### config.mk
export PLATFORM = asap7
export DESIGN_NAME = spi_regbank_peripheral
export DESIGN_NICKNAME = d
export VERILOG_FILES = /design/src/rtl/spi_regbank_peripheral.sv
export SDC_FILE = /design/constraint.sdc
export NUM_CORES = 1
export LEC_CHECK = 0
export BUFFER_PORTS_ARGS = -buffer_cell BUFx3_ASAP7_75t_R
export CORE_AREA = 1.2 1.2 16 16.2
export CORNER = TC
export CTS_CLUSTER_DIAMETER = 8
export DETAILED_ROUTE_END_ITERATION = 12
export DIE_AREA = 0 0 17.2 17.4
export PLACE_DENSITY_LB_ADDON = 0.15
export SLEW_MARGIN = 20
export SYNTH_ARGS = -nofsm -noshare
export SYNTH_HDL_FRONTEND = slang
export SYNTH_SLANG_ARGS = --single-unit
### constraint.sdc
# times in ps, capacitances in fF
create_clock -name clk -period 556 [get_ports clk]
set_input_delay 55.6 -clock clk [delete_from_list [all_inputs] [get_ports clk]]
set_output_delay 55.6 -clock clk [all_outputs]
set_load 0.5 [all_outputs]
### src/rtl/spi_regbank_peripheral.sv
// spi_regbank_peripheral: SPI mode-0 slave that writes and reads back a bank of control registers.
// Ports: clk/rst_n (async active-low reset); sclk/copi/ncs (asynchronous SPI pins);
//        cipo/cipo_oe (read data and pad enable); regs_flat (register i at [i*DATA_W +: DATA_W]);
//        wr_strobe (one-cycle pulse per committed write); wr_addr (address of last committed write).
module spi_regbank_peripheral #(
    parameter int DATA_W      = 8,
    parameter int ADDR_W      = 7,
    parameter int NUM_REGS    = 5,
    parameter int SYNC_STAGES = 2
) (
    input  logic                       clk,
    input  logic                       rst_n,
    input  logic                       sclk,
    input  logic                       copi,
    input  logic                       ncs,
    output logic                       cipo,
    output logic                       cipo_oe,
    output logic [NUM_REGS*DATA_W-1:0] regs_flat,
    output logic                       wr_strobe,
    output logic [ADDR_W-1:0]          wr_addr
);
    localparam int FRAME_LEN = 1 + ADDR_W + DATA_W;
    localparam int CNT_W     = $clog2(FRAME_LEN + 2);

    typedef enum logic {IDLE, ACTIVE} state_t;

    logic [SYNC_STAGES-1:0]     sclk_sync_q, sclk_sync_d, copi_sync_q, copi_sync_d, ncs_sync_q, ncs_sync_d;
    logic                       sclk_hist_q, sclk_hist_d, ncs_hist_q, ncs_hist_d;
    logic [SYNC_STAGES:0]       ncs_vld_q, ncs_vld_d;
    logic                       sclk_rise_q, sclk_rise_d, sclk_fall_q, sclk_fall_d;
    logic                       ncs_rise_q, ncs_rise_d, ncs_fall_q, ncs_fall_d;
    logic                       copi_bit_q, copi_bit_d;
    state_t                     state_q, state_d;
    logic [CNT_W-1:0]           cnt_q, cnt_d;
    logic [FRAME_LEN-1:0]       sh_q, sh_d;
    logic [DATA_W-1:0]          rd_q, rd_d;
    logic                       cipo_oe_q, cipo_oe_d;
    logic [NUM_REGS*DATA_W-1:0] regs_q, regs_d;
    logic                       wr_strobe_q, wr_strobe_d;
    logic [ADDR_W-1:0]          wr_addr_q, wr_addr_d;
    logic [ADDR_W-1:0]          fr_addr, rd_addr;
    logic                       commit, rd_load, rd_hit;

    // Edges are registered once more so every pin-driven action lands SYNC_STAGES+1 edges after sampling.
    // ncs_vld masks ncs edges until the history flop holds a real sample, so the reset value of the
    // synchroniser cannot fake a falling edge when ncs is already low at reset release.
    always_comb begin
        sclk_sync_d = {sclk_sync_q[SYNC_STAGES-2:0], sclk};
        copi_sync_d = {copi_sync_q[SYNC_STAGES-2:0], copi};
        ncs_sync_d  = {ncs_sync_q[SYNC_STAGES-2:0], ncs};
        sclk_hist_d = sclk_sync_q[SYNC_STAGES-1];
        ncs_hist_d  = ncs_sync_q[SYNC_STAGES-1];
        ncs_vld_d   = {ncs_vld_q[SYNC_STAGES-1:0], 1'b1};
        sclk_rise_d = sclk_sync_q[SYNC_STAGES-1] & ~sclk_hist_q;
        sclk_fall_d = ~sclk_sync_q[SYNC_STAGES-1] & sclk_hist_q;
        ncs_rise_d  = ncs_vld_q[SYNC_STAGES] & ncs_sync_q[SYNC_STAGES-1] & ~ncs_hist_q;
        ncs_fall_d  = ncs_vld_q[SYNC_STAGES] & ~ncs_sync_q[SYNC_STAGES-1] & ncs_hist_q;
        copi_bit_d  = copi_sync_q[SYNC_STAGES-1];
    end

    assign fr_addr = sh_q[DATA_W +: ADDR_W];
    assign rd_addr = sh_q[ADDR_W-1:0];
    assign commit  = cnt_q == CNT_W'(FRAME_LEN) && sh_q[FRAME_LEN-1]
                     && {1'b0, fr_addr} < (ADDR_W+1)'(NUM_REGS);
    assign rd_hit  = {1'b0, rd_addr} < (ADDR_W+1)'(NUM_REGS);
    assign rd_load = cnt_q == CNT_W'(1 + ADDR_W) && !sh_q[ADDR_W] && !cipo_oe_q;

    // An ncs rising edge takes priority over any sclk edge seen in the same cycle.
    always_comb begin
        state_d     = state_q;
        cnt_d       = cnt_q;
        sh_d        = sh_q;
        rd_d        = rd_q;
        cipo_oe_d   = cipo_oe_q;
        regs_d      = regs_q;
        wr_strobe_d = 1'b0;
        wr_addr_d   = wr_addr_q;
        if (state_q == IDLE) begin
            if (ncs_fall_q) begin
                state_d = ACTIVE;
                cnt_d   = '0;
                sh_d    = '0;
            end
        end else if (ncs_rise_q) begin
            state_d   = IDLE;
            cipo_oe_d = 1'b0;
            rd_d      = '0;
            if (commit) begin
                regs_d[fr_addr*DATA_W +: DATA_W] = sh_q[DATA_W-1:0];
                wr_strobe_d = 1'b1;
                wr_addr_d   = fr_addr;
            end
        end else begin
            if (sclk_rise_q) begin
                sh_d  = {sh_q[FRAME_LEN-2:0], copi_bit_q};
                cnt_d = cnt_q == CNT_W'(FRAME_LEN + 1) ? cnt_q : cnt_q + 1'b1;
            end
            if (sclk_fall_q) begin
                rd_d      = rd_load ? (rd_hit ? regs_q[rd_addr*DATA_W +: DATA_W] : '0) : {rd_q[DATA_W-2:0], 1'b0};
                cipo_oe_d = cipo_oe_q | rd_load;
            end
        end
    end

    always_ff @(posedge clk or negedge rst_n) begin
        if (!rst_n) begin
            sclk_sync_q <= '0;
            copi_sync_q <= '0;
            ncs_sync_q  <= '1;
            sclk_hist_q <= 1'b0;
            ncs_hist_q  <= 1'b1;
            ncs_vld_q   <= '0;
            sclk_rise_q <= 1'b0;
            sclk_fall_q <= 1'b0;
            ncs_rise_q  <= 1'b0;
            ncs_fall_q  <= 1'b0;
            copi_bit_q  <= 1'b0;
            state_q     <= IDLE;
            cnt_q       <= '0;
            sh_q        <= '0;
            rd_q        <= '0;
            cipo_oe_q   <= 1'b0;
            regs_q      <= '0;
            wr_strobe_q <= 1'b0;
            wr_addr_q   <= '0;
        end else begin
            sclk_sync_q <= sclk_sync_d;
            copi_sync_q <= copi_sync_d;
            ncs_sync_q  <= ncs_sync_d;
            sclk_hist_q <= sclk_hist_d;
            ncs_hist_q  <= ncs_hist_d;
            ncs_vld_q   <= ncs_vld_d;
            sclk_rise_q <= sclk_rise_d;
            sclk_fall_q <= sclk_fall_d;
            ncs_rise_q  <= ncs_rise_d;
            ncs_fall_q  <= ncs_fall_d;
            copi_bit_q  <= copi_bit_d;
            state_q     <= state_d;
            cnt_q       <= cnt_d;
            sh_q        <= sh_d;
            rd_q        <= rd_d;
            cipo_oe_q   <= cipo_oe_d;
            regs_q      <= regs_d;
            wr_strobe_q <= wr_strobe_d;
            wr_addr_q   <= wr_addr_d;
        end
    end

    assign cipo      = cipo_oe_q & rd_q[DATA_W-1];
    assign cipo_oe   = cipo_oe_q;
    assign regs_flat = regs_q;
    assign wr_strobe = wr_strobe_q;
    assign wr_addr   = wr_addr_q;
endmodule

After elaboration in Yosys (flattened, before gate mapping). Index checks and enable logic that the tools add are counted.

Flip-flop bits (word level): 95. Input port bits: 5. Output and inout port bits: 50. Word-level logic and storage cells: 78.

Add/sub/neg operators: 2. Order comparisons: 2. Equal/unequal tests: 6. Shift-type cells: 3. Muxes and demuxes: 22. Bitwise operators: 12. Reductions and logical operators: 12.

Operator list (count): 16-bit two-way mux (4); 40-bit bitwise mux (1); 8-bit by 34-bit variable shift with 40-bit output, first input constant (1); 40-bit by 11-bit indexed part select with 8-bit output (1); 8-bit by 34-bit indexed part select with 40-bit output (1); 10-bit negation with 34-bit output (1); 8-bit two-way mux (4); 5-bit two-way mux (5); 7-bit by 3-bit < comparator with 1-bit output, second input constant (2); 5-bit == test, second input constant (2); 1-bit two-way mux (8); 1-bit bitwise AND (7); 2-bit != test, second input constant (3); 3-bit AND reduction (2); 5-bit by 1-bit adder with 5-bit output, second input constant (1); 5-bit by 4-bit == test with 1-bit output, second input constant (1); 1-bit logical AND (4); 1-bit inverter (4); 4-bit AND reduction (1); 2-bit nonzero test (2); 1-bit zero test (2); 2-bit AND reduction (1); 1-bit bitwise OR (1).

Depth between registers and ports, before layout. Gate-level depths: netlist of the first run.

Depth after elaboration: 6. Mapped depth: 9. Gate-level depth less buffers: 5.

Least setup slack after synthesis of the first run. OpenSTA, ideal clock, no wires.

Path type: reg-to-reg. Start: register sh_q[11]. End: register regs_q[16] (netlist: regs_flat[16]). Library setup time: 18.8 ps. Arrival: 276.4 ps. Required time: 537.2 ps. Path slack: 260.8 ps. Cell stages (with the launch flop): 7. Buffers on the path: 1. Period minus slack after synthesis: 295.2 ps. Cell sequence: DFFASRHQNx1 -> AND4x2 -> XNOR2x2 -> OR4x1 -> BUFx4f -> NAND2x1 -> OA21x2.

Cells in the longest elaborated chain, start to end: 3. Elaborated cells on any way between the ends: 7. Those cells by class: add/sub: 1; order compare: 1; shift: 2; mux: 1; reduce/logical: 2.

RTL lines: start: declaration (line 35) `logic [FRAME_LEN-1:0] sh_q, sh_d;`; start signal: assignment (line 120) `sh_q <= '0;`; start signal: assignment (line 140) `sh_q <= sh_d;`; 10-bit negation with 34-bit output or 7-bit by 3-bit < comparator with 1-bit output (tied branches) (line 89, 64); 8-bit by 34-bit indexed part select with 40-bit output, or another cell as far along (line 89) `regs_d[fr_addr*DATA_W +: DATA_W] = sh_q[DATA_W-1:0];`; 40-bit bitwise mux or 3-bit AND reduction (tied branches); end signal: assignment (line 143) `regs_q <= regs_d;`; end: declaration (line 38) `logic [NUM_REGS*DATA_W-1:0] regs_q, regs_d;`.

Parallel ways exist; a longest one is shown, timed or not. A chain may end at the register's enable or synchronous reset.

Worst setup path in the final report of the first run.
Start: register sh_q[8]. End: register regs_q[18] (netlist: regs_flat[18]).

The elaborated chain is that of the path after synthesis.

==> results of run 1 <==
synthesized netlist by cell type, drive strengths merged, types with 2 or more instances:
master	instances	area, µm²
AND3	6	0.525
OAI21	25	2.92
INV	70	3.06
AND4	8	0.846
OR4	2	0.204
OR2	3	0.262
OR5	2	0.233
OA211	24	2.80
OR3	25	2.19
DFFASRHQN	95	36.0
NAND2	40	3.62
AND2	7	0.671
OAI22	9	1.31
AND5	4	0.816
BUF	27	2.64
AO21	37	3.24
AOI21	4	0.467
NOR2	29	2.60
XNOR2	3	0.496
OA21	37	3.78
worst paths after layout:
path | startpoint | end | slack [ps] | cells after the start
setup / recovery | sh_q[8] | regs_flat[18] | 200 | 5
hold / removal | rst_n | rd_q[2] | -3 | 1
setup reg to reg | sh_q[8] | regs_flat[18] | 200 | 5
hold reg to reg | ncs_sync_q[0] | ncs_sync_q[1] | 46 | 1
max in group asynchronous | rst_n | regs_flat[33] | 393 | 2
min in group clk | copi | copi_sync_q[0] | 19 | 3
report_power, final:
| group | internal (mW) | switching, mW | leakage [nW] |
|---|---|---|---|
| Combinational | 0.0266 | 0.0401 | 47.0 |
| Clock | 0.0480 | 0.0666 | 1.96 |
| Sequential | 0.130 | 0.0189 | 14.0 |
area by class of cell:
type	instances	area share, %
inverters	70	3.79
repair buffers	64	6.83
tie cells	96	5.20
clock inverters	2	0.217
multi-input cells	266	33.6
flip-flops and latches	95	44.6
well taps	110	3.97
clock buffers	13	1.79
routing by layer:
metal | vias up | part of all wire, %
M7 | - | 0
M6 | 0 | 0
M5 | 0 | 2.4
M4 | 37 | 5.4
M3 | 197 | 52
M2 | 2703 | 40
M1 | 1710 | -
state kept, by name, indices dropped and copies added (netlist names), 3 cells and up:
| register | count |
|---|---|
| rd_q | 8 |
| ncs_vld_q | 3 |
| cnt_q | 5 |
| wr_addr | 7 |
| regs_flat | 40 |
| sh_q | 16 |
critical path: cells and delay by family (launching register included):
family	cells	cell delay, ps
and+or+nand+nor	3	156
DFF	1	97
xor gates and xnor gates	1	57
AOI/OAI and AO/OA	1	25
kinds of logic after synthesis:
logic type / count (synthesis) / share of synthesized area [%]
other: 1 / 0.0635
and+or+nand+nor: 126 / 17.4
buffers and inverters: 97 / 8.28
xor gates and xnor gates: 3 / 0.720
DFF: 95 / 52.3
AOI/OAI and AO/OA: 137 / 21.3
==> results.toml, run 1 <==
[global_routing]
gr-usage-m3_pct = 13.3
grt_max_degree = 62
grt_usage_pct = 6.32
grt_pass1_wl_mm = 2.38
grt.overflow.total = 0
grt_pass1_vias = 4341
use_m2_pct = 14.2
gr-max-usage-layer = "M2"
grt_util_m4_pct = 1.48

[logic_synthesis]
yosys_warnings = 1
syn_inst = 459
netlist_area_um2 = 68.9
synth_area_per_cell_um2 = 0.150
async_reset_ff_share_pct = 100
ys_ff_latch = 95
ys_seq_area_share_pct = 52.3
synth_cell_types = 31
synth_flop_cell = "DFFASRHQNx1"

[final_layout]
final_area_um2 = 80.7
final_cell_mix = "TIEHIx1 (96), DFFASRHQNx1 (95), INVx1 (70)"
regArea_um2 = 36.0
layout_commonest_cell = "TIEHIx1"
fillCellCount = 1110
synthToLayoutAreaGrowth_pct = 17.2
nets = 607
diodes = 0
final_cells = 716
drive_gt1_share_pct = 26.2
final_core_util_pct = 36.9
multi_input_area_um2 = 27.1

[status]
violations = "negative hold slack"
status = "finished with violations"

[detailed_routing]
drt_first_pass_iters = 4
m3_length_um = 797
wl_m4_um = 83
drcViolationCount = 0
first_iter_violations = 115
routed_wl_mm = 1.52
vias_per_cell = 6.49
wire_per_inst_um = 2.13
ant_nets = 0
vias = 4647
drt-m2-wl_um = 605

[clocking]
post_cts_resized = 0
ctsHoldBuffers = 5
cts_setup_buffers = 0
root_buffer = "BUFx4"
worstSkewPairLatency_ps = 65
cts.sinks = 95
clock_path_buffers = 2
clk_pin_slew_ps = 30
cts_buffers = 9
htree_levels = 3
cts_tree = "built"

[setup_path]
end_kind = "register"
slowest_stage = "DFFASRHQNx1"
cp.arrival_ps = 404
crit_path_cell_trace = "AND4x2 -> XNOR2x2 -> OR4x1 -> NAND2x1 -> OA21x2"
crit_fanout = 10
critPathKind = "register to register"
critPathMaxStageDelay_ps = 97
start_kind = "register"
required_ps = 604

[power]
ir_drop_uv = 1220
powerDensity_nw_per_um2 = 4090
p_leak_nw = 63.0
finalPower_uw = 330

[place]
place.detailed.hpwl_mm = 1.12
placed_area_um2 = 78.7
gp_congestion = 0.545
port_buffers = 54
dp_worst_setup_slack_ps = 207
place_inst = 695

[timing]
min_period_over_period_pct = 64.0
slew_viol_final = 0
period_needed_ps = 356
rsz0062_at_grt = "false"
setup-violations-final = 0
fin_skew_ps = 4.04
fin_ws_ps = 200
relSlewSlack_pct = 23.9
hold_viol_final = 1
worst_slew_pin_slew_ps = 243
hold_ws_ps = -2.63
finalSetupTns_ps = 0
fmax_mhz = 2810

[die]
fp.dieArea_um2 = 299
rows = 55
core_area_um2 = 219
io_pins = 55
dieHeight_um = 17.4
fp.dieW_um = 17.2
initial_core_util_pct = 31.5

[flow_run]
maxCapViolCount = 0

[hold_path]
hold_class = "input port to asynchronous set/reset pin"
Power figures use the tool's default switching activity.
==> run 2, diff against run 1 <==
Clock period 556 ps to 370 ps, I/O delays scaled along.
==> run 2 against run 1 <==
First-iteration DRC count decreased by 23%. Fmax increased by 7.6%. Setup slack got worse by 160 ps. The run now ends clean. Sequential power increased by 43%. Combinational power increased by 77%. Sequential share of layout area decreased by 0.93 points. Critical path depth unchanged. Global-route usage about the same. Design area increased by 2.1%. Critical endpoint is now regs_flat[17]. Clock power increased by 61%. Wire length increased by 0.92%.
==> results.toml, run 2 (synthesized netlist as in run 1, its figures left out) <==
[final_layout]
nets = 625
final_cell_mix = "TIEHIx1 (96), DFFASRHQNx1 (95), INVx1 (70)"
fillCellCount = 1119
regArea_um2 = 36.0
layout_commonest_cell = "TIEHIx1"
multi_input_area_um2 = 27.1
largest_reg_flops = 40
drive_gt1_share_pct = 28.5
final_area_um2 = 82.4
final_cells = 735
diodes = 0
synthToLayoutAreaGrowth_pct = 19.7

[die]
dieHeight_um = 17.4
core_area_um2 = 219
io_pins = 55
fp.dieArea_um2 = 299
fp.dieW_um = 17.2
rows = 55
initial_core_util_pct = 31.5

[timing]
min_period_over_period_pct = 89.4
rsz0062_at_grt = "false"
worst_slew_pin_slew_ps = 130
fmax_mhz = 3020
slew_viol_final = 0
finalSetupTns_ps = 0
hold_viol_final = 0
setup-violations-final = 0
fin_skew_ps = 4.70
relSlewSlack_pct = 59.4
period_needed_ps = 331

[detailed_routing]
drcViolationCount = 0
m3_length_um = 787
drt_first_pass_iters = 2
vias_per_cell = 6.33
drt-m2-wl_um = 649
wire_per_inst_um = 2.09
wl_m4_um = 66
routed_wl_mm = 1.54
first_iter_violations = 88
vias = 4656
ant_nets = 0

[place]
port_buffers = 54
placed_area_um2 = 79.8
place.detailed.hpwl_mm = 1.13
gp_congestion = 0.556
place_inst = 707

[clocking]
root_buffer = "BUFx4"
cts_buffers = 9
clk_pin_slew_ps = 30
cts_tree = "built"
cts.sinks = 95
htree_levels = 3
worstSkewPairLatency_ps = 67
clock_path_buffers = 2

[global_routing]
grt_usage_pct = 6.34
grt_pass1_wl_mm = 2.39
grt.overflow.total = 0
grt_pass1_vias = 4294
grt_max_degree = 39

[setup_path]
end_kind = "register"
rrSetupSlack_ps = 39
r2r-start = "sh_q[8]"
required_ps = 419
crit_fanout = 9
critPathKind = "register to register"
crit_start = "sh_q[8]"
rr_worst_depth = 5
critPathCapture = "regs_flat[17]"
cp.arrival_ps = 380
r2r_end = "regs_flat[17]"
start_kind = "register"

[status]
status = "complete, no violations"

[power]
ir_drop_uv = 1940
p_leak_nw = 65.9
p_sw_share_pct = 38.4
powerDensity_nw_per_um2 = 6240
power_frac_comb_pct = 22.9
p_int_uw = 317
p_sw_uw = 197
p_seq_share_pct = 41.1
clock_power_share_pct = 36.0

[flow_run]
maxCapViolCount = 0

[hold_path]
hold_class = "input port to asynchronous set/reset pin"
-- run 2: cell count changes in the layout (fill, tap and decap cells not counted) --
cell	delta
BUFx3	+11
BUFx2	+4
INVx3	+3
INVx4	-2
BUFx6f	+1
BUFx8	+1
INVx5	+1
-- run 2: worst min-delay path by stage --
stage | from | to | slack [ps]
global placement | ncs | ncs_sync_q[0] | 41
CTS | rst_n | rd_q[4] | 8
finish | rst_n | rd_q[7] | 6
global route | rst_n | rd_q[7] | 4
detailed placement | copi | copi_sync_q[0] | 41
floorplan | rst_n | ncs_hist_q | 10
-- run 2: timing repair --
| item | in CTS | in global routing |
|---|---|---|
| setup buffers | 0 | 0 |
| hold buffers | 12 | 0 |
| hold endpoints to repair | 37 | 0 |
| endpoints found under the setup margin | 0 | 0 |
| resized for setup | 0 | 0 |
-- run 2: per-layer routing --
metal,vias to the layer above,global-route usage (%),share of wire [%]
M3,153,13.1,51
M2,2712,14.6,42
M7,-,0,0
M5,0,1.80,2.1
M4,45,1.42,4.3
M6,0,0,0
M1,1746,-,-
-- run 2: power by group through the flow --
stage	Combinational (mW)	Sequential [mW]	Clock, mW
final	0.118	0.211	0.185
after global routing	0.125	0.212	0.199
after CTS	0.118	0.212	0.188
after detailed placement	0.116	0.218	0
after global placement	0.116	0.218	0
after floorplan	0.106	0.208	0
-- run 2: layout make-up --
type                            instances  share of cell area (%)
Clock buffer                           12                    1.79
Sequential cell                        95                    43.7
Timing Repair Buffer                   82                    8.56
Clock inverter                          4                   0.389
Inverter                               70                    3.71
Tap cell                              110                    3.89
Multi-Input combinational cell        266                    32.9
Tie cell                               96                    5.09
-- run 2: worst max-delay path, stage by stage (launching register included) --
cell,delay [ps]
DFFASRHQNx1,98
XNOR2x1,41
OR5x1,50
OR4x1,73
NAND2x1,24
OA21x2,24
-- run 2: metrics by stage --
step / total power, mW / utilization [%] / hold slack, ps / setup WS [ps]
after floorplan: 0.314 / - / 10.3 / 74.7
after global placement: 0.334 / 36.4 / 41.1 / 51.9
after detailed placement: 0.334 / 36.4 / 41.1 / 44.9
after CTS: 0.518 / 37.7 / 8.41 / 37.5
after global routing: 0.536 / 37.7 / 4.25 / 32.5
final: 0.514 / 37.7 / 6.48 / 39.2
==> run 3, diff against run 2 <==
Settings changed: ABC_AREA set to 1, CELL_PAD_IN_SITES_DETAIL_PLACEMENT set to 0, CELL_PAD_IN_SITES_GLOBAL_PLACEMENT set to 2, CORE_AREA 1.2 1.2 16 16.2 to 1.2 1.2 17.3 17.5, DIE_AREA 0 0 17.2 17.4 to 0 0 18.5 18.7.
==> run 3 against run 2 <==
Synthesized cell count increased by 24%. Setup slack improved by 19 ps. Core utilization decreased by 0.38 points. Sequential cell count unchanged. Global-route usage increased by 0.45 points. Critical path depth unchanged. Critical endpoint is now regs_flat[31]. Non-clock buffer count increased by 5. Sequential power increased by 7%. Sequential share of layout area decreased by 5.9 points. Worst hold slack got worse by 1.3 ps.
==> results.toml, run 3 <==
[status]
status = "complete, no violations"

[setup_path]
cpMostUsedCell = "NAND2x2"
crit_path_cell_trace = "BUFx3 -> INVx1 -> NAND2x2 -> OAI21x1 -> NAND2x2"
critPathMaxStageDelay_ps = 82
crit_fanout = 16
slowest_stage = "NAND2x2"
end_kind = "register"
cp.arrival_ps = 361
critPathKind = "register to register"
start_kind = "register"
required_ps = 419

[logic_synthesis]
synth_most_common_cell = "DFFASRHQNx1"
async_reset_ff_share_pct = 100
yosys_warnings = 1
syn_inst = 569
synthTopCellsByCount = "DFFASRHQNx1 (95), INVx1 (93), OAI21x1 (79), NAND2x1 (59), AO21x1 (37)"
ys_ff_latch = 95
synth_area_per_cell_um2 = 0.143
netlist_area_um2 = 81.5
ys_top_cells_by_area = "DFFASRHQNx1 (44%), OAI21x1 (11%), NAND2x1 (6.3%), INVx1 (5.0%), AO21x1 (4.0%)"
synth.largest_area_cell = "DFFASRHQNx1"
synth_top_cell_area_share_pct = 44.2
synth_flop_cell = "DFFASRHQNx1"
ys_seq_area_share_pct = 44.2
synth_cell_types = 31

[timing]
fmax_mhz = 3210
fin_ws_ps = 58.2
fin_skew_ps = 6.50
rsz0062_at_grt = "false"
relSlewSlack_pct = 44.5
finalSetupTns_ps = 0
period_needed_ps = 312
slew_viol_final = 0
setup-violations-final = 0
hold_viol_final = 0
worst_slew_pin_slew_ps = 178
min_period_over_period_pct = 84.3

[detailed_routing]
drcViolationCount = 0
vias_per_cell = 6.40
wire_per_inst_um = 2.19
drt_first_pass_iters = 4
ant_nets = 0
first_iter_violations = 104
vias = 5465
routed_wl_mm = 1.87

[final_layout]
regArea_um2 = 36.0
fillCellCount = 1345
synthToLayoutAreaGrowth_pct = 16.9
multi_input_area_um2 = 37.7
final_cell_mix = "TIEHIx1 (96), DFFASRHQNx1 (95), INVx1 (93)"
diodes = 0
drive_gt1_share_pct = 20.8
layout_commonest_cell = "TIEHIx1"
largest_reg_flops = 40
nets = 736

[global_routing]
grt.overflow.total = 0
grt_max_degree = 51
grt_pass1_vias = 5094
grt_usage_pct = 6.78
grt_pass1_wl_mm = 2.92

[die]
fp.dieArea_um2 = 346
initial_core_util_pct = 31.9
fp.dieW_um = 18.5
rows = 59
io_pins = 55
dieHeight_um = 18.7
core_area_um2 = 255

[clocking]
htree_levels = 3
worstSkewPairLatency_ps = 69
cts_tree = "built"
root_buffer = "BUFx4"
clk_pin_slew_ps = 33
cts_buffers = 9
clock_path_buffers = 2
cts.sinks = 95

[power]
ir_drop_uv = 2310
powerDensity_nw_per_um2 = 7250
p_leak_nw = 72.4

[hold_path]
hold_class = "input port to asynchronous set/reset pin"

[place]
gp_congestion = 0.534
dp_worst_setup_slack_ps = 62.5
port_buffers = 54
place.detailed.hpwl_mm = 1.38

[flow_run]
maxCapViolCount = 0
## run 3: changes by cell type after synthesis, sizes merged, moves of 24 or more
cell and delta:
OA211 -24, OAI21 +54, OA21 -25, INV +27, NAND2 +34
## run 3: cell families (layout without fill, tap and decap cells)
group           count (synthesis)  after routing  synth area share (%)
buf+inv                       128            200                  9.45
xor+xnor                        2              2                 0.394
other cells                     1             96                0.0537
flops                          95             95                  44.2
simple gates                  187            187                  24.9
compound gates                156            156                  21.0
## run 3: critical path: cells and delay by family (launching register included)
family	cells	cell delay, ps
compound gates	1	26
buf+inv	2	93
flops	1	72
simple gates	2	99
## run 3: cell type report
| class | count | share of cell area [%] |
|---|---|---|
| multi-input combinational | 345 | 39.6 |
| timing repair buffer | 87 | 7.82 |
| sequential | 95 | 37.8 |
| inverter | 97 | 4.55 |
| clock inverter | 7 | 1.22 |
| tie | 96 | 4.41 |
| clock buffer | 9 | 0.964 |
| tap | 118 | 3.61 |
## run 3: metal layers
| layer | track usage, % | routed length (µm) |
|---|---|---|
| M6 | 0 | 0 |
| M5 | 1.64 | 38 |
| M4 | 1.54 | 101 |
| M7 | 0 | 0 |
| M2 | 16.3 | 811 |
| M3 | 13.6 | 920 |
## run 3: path summary, 6_finish.rpt
check	from	to	slack, ps	depth (start not counted)
max in group asynchronous	rst_n	regs_flat[2]	297	3
min in group clk	ncs	ncs_sync_q[0]	11	4
setup / recovery	sh_q[8]	regs_flat[31]	58	5
hold reg to reg	copi_sync_q[0]	copi_sync_q[1]	44	1
hold / removal	rst_n	rd_q[4]	5	3
setup reg to reg	sh_q[8]	regs_flat[31]	58	5
## run 3: where the power goes
group	internal [mW]	total (mW)	switching [mW]
Sequential	0.204	0.225	0.0207
Combinational	0.0890	0.283	0.194
Clock	0.0579	0.182	0.125
Total	0.351	0.690	0.339
## run 3: timing repair
item	CTS	global route
hold buffers	11	0
setup buffers	0	0
hold endpoints to repair	19	0
resized for setup	0	0
## run 3: per-stage QoR
step                      util, %  hold slack, ps  power, mW  area (µm²)  instances
after floorplan                 -            10.3      0.463        85.6        664
after global placement       36.1            41.0      0.514        92.3        827
after detailed placement     36.1            41.1      0.515        92.3        827
after global routing         37.3            2.17      0.723        95.2        854
final                        37.3            5.18      0.690        95.2        854
after CTS                    37.3            4.94      0.697        95.2        854
